`config.mk`:
```
export PLATFORM = ihp-sg13g2
export DESIGN_NAME = mips_regfile_sb
export DESIGN_NICKNAME = d
export VERILOG_FILES = /design/src/rtl/mips_regfile_sb.sv
export SDC_FILE = /design/constraint.sdc
export NUM_CORES = 2
export LEC_CHECK = 0
export ABC_AREA = 1
export BUFFER_PORTS_ARGS = -buffer_cell sg13g2_buf_2
export CAP_MARGIN = 20
export CORE_ASPECT_RATIO = 0.6
export CORE_UTILIZATION = 52
export CTS_BUF_LIST = sg13g2_buf_8 sg13g2_buf_16
export CTS_CLUSTER_SIZE = 8
export DETAILED_ROUTE_END_ITERATION = 7
export GPL_TIMING_DRIVEN = 0
export PLACE_DENSITY = 0.73
export SYNTH_ARGS = -nofsm -noshare
export SYNTH_HDL_FRONTEND = slang
export SYNTH_SLANG_ARGS = --single-unit
```
`constraint.sdc`:
```
create_clock -name clk -period 2.4 [get_ports clk]
set_input_delay 0.24 -clock clk [delete_from_list [all_inputs] [get_ports clk]]
set_output_delay 0.24 -clock clk [all_outputs]
set_load 0.05 [all_outputs]
```
`src/rtl/mips_regfile_sb.sv`:
```
// 32x32 MIPS register file with registered reads, write-through bypass and a
// single-bit-per-register busy scoreboard that drives the issue stall.
module mips_regfile_sb #(
  parameter int DATA_W = 32,
  parameter int ADDR_W = 5
) (
  input  logic              clk,
  input  logic              rst_n,
  input  logic [ADDR_W-1:0] rd_addr_a,
  input  logic [ADDR_W-1:0] rd_addr_b,
  output logic [DATA_W-1:0] rd_data_a,
  output logic [DATA_W-1:0] rd_data_b,
  input  logic              wr_en,
  input  logic [ADDR_W-1:0] wr_addr,
  input  logic [DATA_W-1:0] wr_data,
  input  logic              resv_en,
  input  logic [ADDR_W-1:0] resv_addr,
  output logic              busy_a,
  output logic              busy_b,
  output logic              stall
);

  localparam int DEPTH = 2 ** ADDR_W;

  logic [DATA_W-1:0] regs_r [DEPTH];
  logic [DEPTH-1:0]  busy_r;
  logic [DEPTH-1:0]  busy_nxt_s;
  logic [DATA_W-1:0] rd_data_a_r;
  logic [DATA_W-1:0] rd_data_b_r;
  logic              wr_ok_s;
  logic              resv_ok_s;
  logic              busy_a_s;
  logic              busy_b_s;
  logic              stall_s;

  // Next read value: r0 reads zero, a same-cycle write is forwarded.
  function automatic logic [DATA_W-1:0] rd_next(
    input logic [ADDR_W-1:0] addr,
    input logic              wen,
    input logic [ADDR_W-1:0] waddr,
    input logic [DATA_W-1:0] wdata,
    input logic [DATA_W-1:0] stored
  );
    logic [DATA_W-1:0] val;
    if (addr == {ADDR_W{1'b0}}) begin
      val = {DATA_W{1'b0}};
    end else if (wen && (waddr == addr)) begin
      val = wdata;
    end else begin
      val = stored;
    end
    return val;
  endfunction

  // Write qualification, busy lookup with write-back override, issue gating.
  always_comb begin
    wr_ok_s   = wr_en && (wr_addr != {ADDR_W{1'b0}});
    busy_a_s  = (rd_addr_a != {ADDR_W{1'b0}}) && busy_r[rd_addr_a] &&
                !(wr_en && (wr_addr == rd_addr_a));
    busy_b_s  = (rd_addr_b != {ADDR_W{1'b0}}) && busy_r[rd_addr_b] &&
                !(wr_en && (wr_addr == rd_addr_b));
    stall_s   = busy_a_s || busy_b_s;
    resv_ok_s = resv_en && !stall_s && (resv_addr != {ADDR_W{1'b0}});
  end

  // Scoreboard update; a new reservation outranks a retiring write-back.
  always_comb begin
    busy_nxt_s = busy_r;
    for (int i = 1; i < DEPTH; i++) begin
      busy_nxt_s[i] = (resv_ok_s && (resv_addr == ADDR_W'(i))) ? 1'b1 :
                      (wr_ok_s && (wr_addr == ADDR_W'(i)))     ? 1'b0 :
                      busy_r[i];
    end
    busy_nxt_s[0] = 1'b0;
  end

  // Register array storage; r0 is never written and stays zero.
  always_ff @(posedge clk or negedge rst_n) begin
    if (!rst_n) begin
      for (int i = 0; i < DEPTH; i++) begin
        regs_r[i] <= {DATA_W{1'b0}};
      end
    end else if (wr_ok_s) begin
      regs_r[wr_addr] <= wr_data;
    end
  end

  // Registered read ports and busy bits.
  always_ff @(posedge clk or negedge rst_n) begin
    if (!rst_n) begin
      rd_data_a_r <= {DATA_W{1'b0}};
      rd_data_b_r <= {DATA_W{1'b0}};
      busy_r      <= {DEPTH{1'b0}};
    end else begin
      rd_data_a_r <= rd_next(rd_addr_a, wr_en, wr_addr, wr_data, regs_r[rd_addr_a]);
      rd_data_b_r <= rd_next(rd_addr_b, wr_en, wr_addr, wr_data, regs_r[rd_addr_b]);
      busy_r      <= busy_nxt_s;
    end
  end

  assign rd_data_a = rd_data_a_r;
  assign rd_data_b = rd_data_b_r;
  assign busy_a    = busy_a_s;
  assign busy_b    = busy_b_s;
  assign stall     = stall_s;

endmodule
```
After elaboration in Yosys (flattened, before gate mapping)
Cells that the tools add are included.
- muxes and demuxes: 79
- bitwise operators: 3
- $lt $le $gt $ge: 6
- reductions and logical operators: 113
- equal/unequal tests: 64
- operators with widths (kind ; number):
    bitwise mux 1024 bit ; 1
    binary-select mux 32 bit (select 5 bit) ; 2
    2-to-1 mux 32 bit ; 9
    demux 32 bit (select 5 bit) ; 1
    equality test 5 bit, second input constant ; 32
    equality test 5 x 4 -> 1 bit, second input constant ; 16
    logical AND 1 bit ; 72
    2-to-1 mux 1 bit ; 64
    nonzero test 2 bit ; 31
    equality test 5 x 3 -> 1 bit, second input constant ; 8
    equality test 5 x 2 -> 1 bit, second input constant ; 4
    nonzero test 5 bit ; 4
    >= comparator 6 bit, second input constant ; 3
    NOT 5 -> 6 bit ; 3
    < comparator 5 x 6 -> 1 bit, second input constant ; 2
    binary-select mux 1 bit (select 5 bit) ; 2
    equality test 5 x 1 -> 1 bit, second input constant ; 2
    equality test 5 bit ; 2
    logical NOT 5 bit ; 2
    < comparator 6 x 1 -> 1 bit, second input constant ; 1
    logical NOT 1 bit ; 3
    logical OR 1 bit ; 1
- output and inout port bits: 67
- register bits: 1119

Logic depth before layout (Yosys ltp)
- depth in word-level cells: 10
- depth in mapped cells: 18
- mapped depth without buffers: 14

Worst setup path before layout
Ideal clock, no wire load.
- path kind: input -> output
- from: input port rd_addr_a[0]
- to: output port stall
- cell stages on the path: 13
- setup slack: 732 ps
- data arrival time: 1428 ps
- required time: 2160 ps
- path through: buf_16 inv_16 nor2_2 buf_16 a22oi_1 a21oi_1 nor2_2 nand2_1 nor2b_2 nor2_2 buf_8 buf_16 inv_1
- word-level cells in the longest chain between the ends: 5
- RTL lines (item ; RTL line ; RTL):
    start, declared ; 9 ; input logic [ADDR_W-1:0] rd_addr_a,
    binary-select mux 1 bit (select 5 bit) / equality test 5 bit (equally long branches) ; 58, 59 ;
    2-to-1 mux 1 bit (not written as such) / logical AND 1 bit (equally long branches) ; 58, 59 ;
    logical AND 1 bit / logical NOT 1 bit (equally long branches) ; 58, 59 ;
    logical AND 1 bit * ; 58 ; busy_a_s = (rd_addr_a != {ADDR_W{1'b0}}) && busy_r[rd_addr_a] &&
    net busy_a ; 18 ; output logic busy_a,
    logical OR 1 bit * ; 62 ; stall_s = busy_a_s || busy_b_s;
    end, declared ; 20 ; output logic stall
The timed path passes the listed nets; every way through them passes the cells marked *. The select of a mux whose other input is x is not followed.

Worst setup path in the final report
- from: input port rd_addr_b[0]
- to: register rd_data_b_r[31], in the netlist rd_data_b[31]
- word-level cells in the longest chain between the ends: 6
- RTL lines (item ; RTL line ; RTL):
    start, declared ; 10 ; input logic [ADDR_W-1:0] rd_addr_b,
    NOT 5 -> 6 bit (not written as such) ; 96 ; rd_data_b_r <= rd_next(rd_addr_b, wr_en, wr_addr, wr_data, regs_r[rd_addr_b]);
    binary-select mux 32 bit (select 5 bit) ; 96 ;
    2-to-1 mux 32 bit (not written as such) (2 in series) ; 96 ;
    2-to-1 mux 32 bit ; 47 ; end else if (wen && (waddr == addr)) begin
    2-to-1 mux 32 bit * ; 45 ; if (addr == {ADDR_W{1'b0}}) begin
    end signal, assigned ; 92 ; rd_data_b_r <= {DATA_W{1'b0}};
    end signal, assigned ; 96 ;
    end, declared ; 29 ; logic [DATA_W-1:0] rd_data_b_r;
Every way passes the cells marked *; elsewhere a longest branch is shown, timed or not. The select of a mux whose other input is x is not followed.
A chain may end at the register's enable or synchronous reset.

==> impl_metrics.yaml <==
critical_path:
  crit_fanout: 8
  crit-reg2reg-capture: "rd_data_a[29]"
  rrSetupSlack_ns: 0.33
  cp-start-kind: "primary input"
  required_ns: 2.72
  cp.arrival_ns: 3.18
  cp-end-kind: "register"
  critPathKind: "primary input to register"
  reg2regPathDepth: 8
  timing.rr.start: "regs_r[669]"
sta:
  setup_viol: 64
  slew_headroom_pct: 63.6
  hold_viol: 0
  whs_ns: 0.0674
  skew_ns: 0.0600
  rsz0062_at_grt: "true"
  clock.fmax_mhz: 349
  worst_pin_slew_ns: 0.912
  drv_fanout: 1
  fin_crit_ns: 2.86
  fin_crit_sh_pct: 119
  fin_ws_ns: -0.464
  slew_viol_final: 0
grt:
  grt_pass1_wl_mm: 781
  grt_overflow: 0
  grt_max_degree: 17
  gr-usage-all-layers_pct: 31.3
  antenna_found_initial: 4
  grt_pass1_vias: 68567
logic_synthesis:
  synthCells: 7164
  synth_cell_types: 37
  synthFlopType: "dfrbpq_1"
  ys_warn_count: 1
  synth_area_leaders: "dfrbpq_1, o21ai_1, nand2_1, a21oi_1, nand3_1"
  ys_seq_area_share_pct: 48.3
  ys_ff_latch: 1087
  syn_area_per_cell_um2: 15.4
  synth_area_leader_cell: "dfrbpq_1"
  synth_top_cell_area_share_pct: 48.3
  syn-num-nets: 7220
  synth_area_um2: 110000
cts:
  clockBufferDepth: 4
  numCtsBuffers: 185
  cts_tree: "done"
  cts.sinks: 1087
  clock_latency_ns: 0.51
  cts_root_buf: "buf_16"
  h-tree-depth: 5
  cts.clk_slew.worst_paths_ns: 0.03
place:
  port_buffers: 90
  hpwl_mm: 511
  dp_cells: 8149
  gp_congestion: 0.937
  dpl-instance-area_um2: 118000
  dp_slack_ns: -1.47
route:
  totalWireLength_mm: 629
  drt.antenna.violating_nets: 0
  wl_per_cell_um: 75.1
  num_vias: 79227
  drtIter0Drc: 17611
  drtPass1Iterations: 8
  drc: 154
  vias_per_cell: 9.47
final_layout:
  final_cell_mix: "o21ai_1, nand2_1, dfrbpq_1"
  multi_input_area_um2: 44500
  finalInstanceArea_um2: 127000
  fin_util_pct: 61.0
  drive_gt1_share_pct: 14.1
  seqCellArea_um2: 53300
  layout.cells.most_common: "o21ai_1"
  num-fill-cells: 10686
  syn2layout_area_growth_pct: 15.5
  layout.cells.non_filler: 8368
  nNetsFinal: 8414
worst_hold_path:
  min-delay-path-class: "primary input to register"
  min-delay-start: "resv_addr[2]"
  holdPathStages: 4
  min_to: "busy_r[25]"
floorplanning:
  die_w_um: 629
  tapcell.inserted: 0
  ioPinCount: 123
  core-area_um2: 209000
  die_height_um: 392
  dieArea_um2: 246000
  start_util_pct: 52.8
  fp-row-count: 93
power:
  ir_drop_uv: 46600
  p_per_area_nw_per_um2: 455
  p_leak_uw: 6.02
status:
  run_status: "finished, violations left"
  violations: "design-rule violations, max-fanout violations, negative setup slack"
job:
  maxCapViolCount: 0
==> flip-flops by register name, indices dropped and copies added (netlist names) <==
| name | cells |
|---|---|
| regs_r | 992 |
| rd_data_b | 32 |
| rd_data_a | 32 |
| busy_r | 31 |
==> routing by layer <==
metal	up-vias	wire [µm]	global-route usage [%]
Metal1	28058	-	-
Metal2	33274	149000	43.9
Metal3	11087	237000	48.7
Metal4	6808	123000	15.5
Metal5	-	120000	16.3
==> worst max path at each step <==
stage	depth (start not counted)	to	from	slack, ns
global placement	1	regs_r[410]	rst_n	-12.35
detailed placement	16	rd_data_a[31]	rd_addr_a[0]	-1.47
global route	15	rd_data_a[29]	rd_addr_a[0]	-0.08
floorplan	13	stall	rd_addr_a[0]	0.73
finish	12	rd_data_b[31]	rd_addr_b[0]	-0.46
CTS	16	rd_data_a[29]	rd_addr_a[1]	-0.05
==> where the power goes <==
| part | total, µW | switching [µW] | internal [µW] |
|---|---|---|---|
| clock network | 18000 | 6240 | 11700 |
| logic | 8890 | 6440 | 2440 |
| registers | 31100 | 2230 | 28800 |
==> through the flow <==
step	TNS, ns	total power, µW
final	-18.33	57900
after global routing	-0.0806	57800
after CTS	-0.0518	56300
after detailed placement	-74.48	38800
after global placement	-	39200
after floorplan	0	34100
==> area by class of cell <==
| class | count | area share [%] |
|---|---|---|
| plain buffers | 749 | 8.33 |
| clock buffers | 193 | 6.88 |
| flip-flops and latches | 1087 | 41.8 |
| clock inverters | 1 | 0.00428 |
| multi-input cells | 4993 | 34.9 |
| inverters | 335 | 1.51 |
| repair buffers | 1007 | 6.50 |
| diodes | 3 | 0.0128 |
==> synthesized netlist by cell type, types with 35 or more instances <==
master and n:
buf_4 266, nand2b_1 38, inv_1 321, nand2_1 1416
nand3_1 464, buf_1 151, dfrbpq_1 1087, buf_8 149
buf_2 170, o21ai_1 1588, nor2_1 50, a221oi_1 64
a21oi_1 754, a21o_1 135, a22oi_1 276, nand4_1 69
nand2_2 35
==> worst max-delay path, cell delays in order <==
cell and delay [ns]:
buf_16 0.06, inv_4 0.03, buf_8 0.07, buf_4 0.14, buf_1 0.58, buf_2 0.35
buf_1 0.36, a21oi_1 0.17, nor4_1 0.51, nor3_1 0.34, a21oi_1 0.14, a21oi_1 0.09
==> logic make-up (layout without fill, tap and decap cells) <==
group                     after synthesis  in the layout  share of synthesized area, %
AOI/OAI and AO/OA                    2819           2819                          24.4
and+or+nand+nor                      2163           2163                          15.7
DFF                                  1087           1087                          48.3
buffers and inverters                1084           2285                          11.4
muxes                                   6              6                        0.0988
xor gates and xnor gates                5              5                        0.0659
other                                   0              3                             0
==> what timing repair did <==
item,in CTS,in global routing
gates resized for setup,244,19
hold buffers,19,2
pin swaps,28,3
setup buffers,1,0
endpoints found under the hold margin,23,2
endpoints found under the setup margin,65,20
No activity file was read; power rests on OpenSTA's default activity.
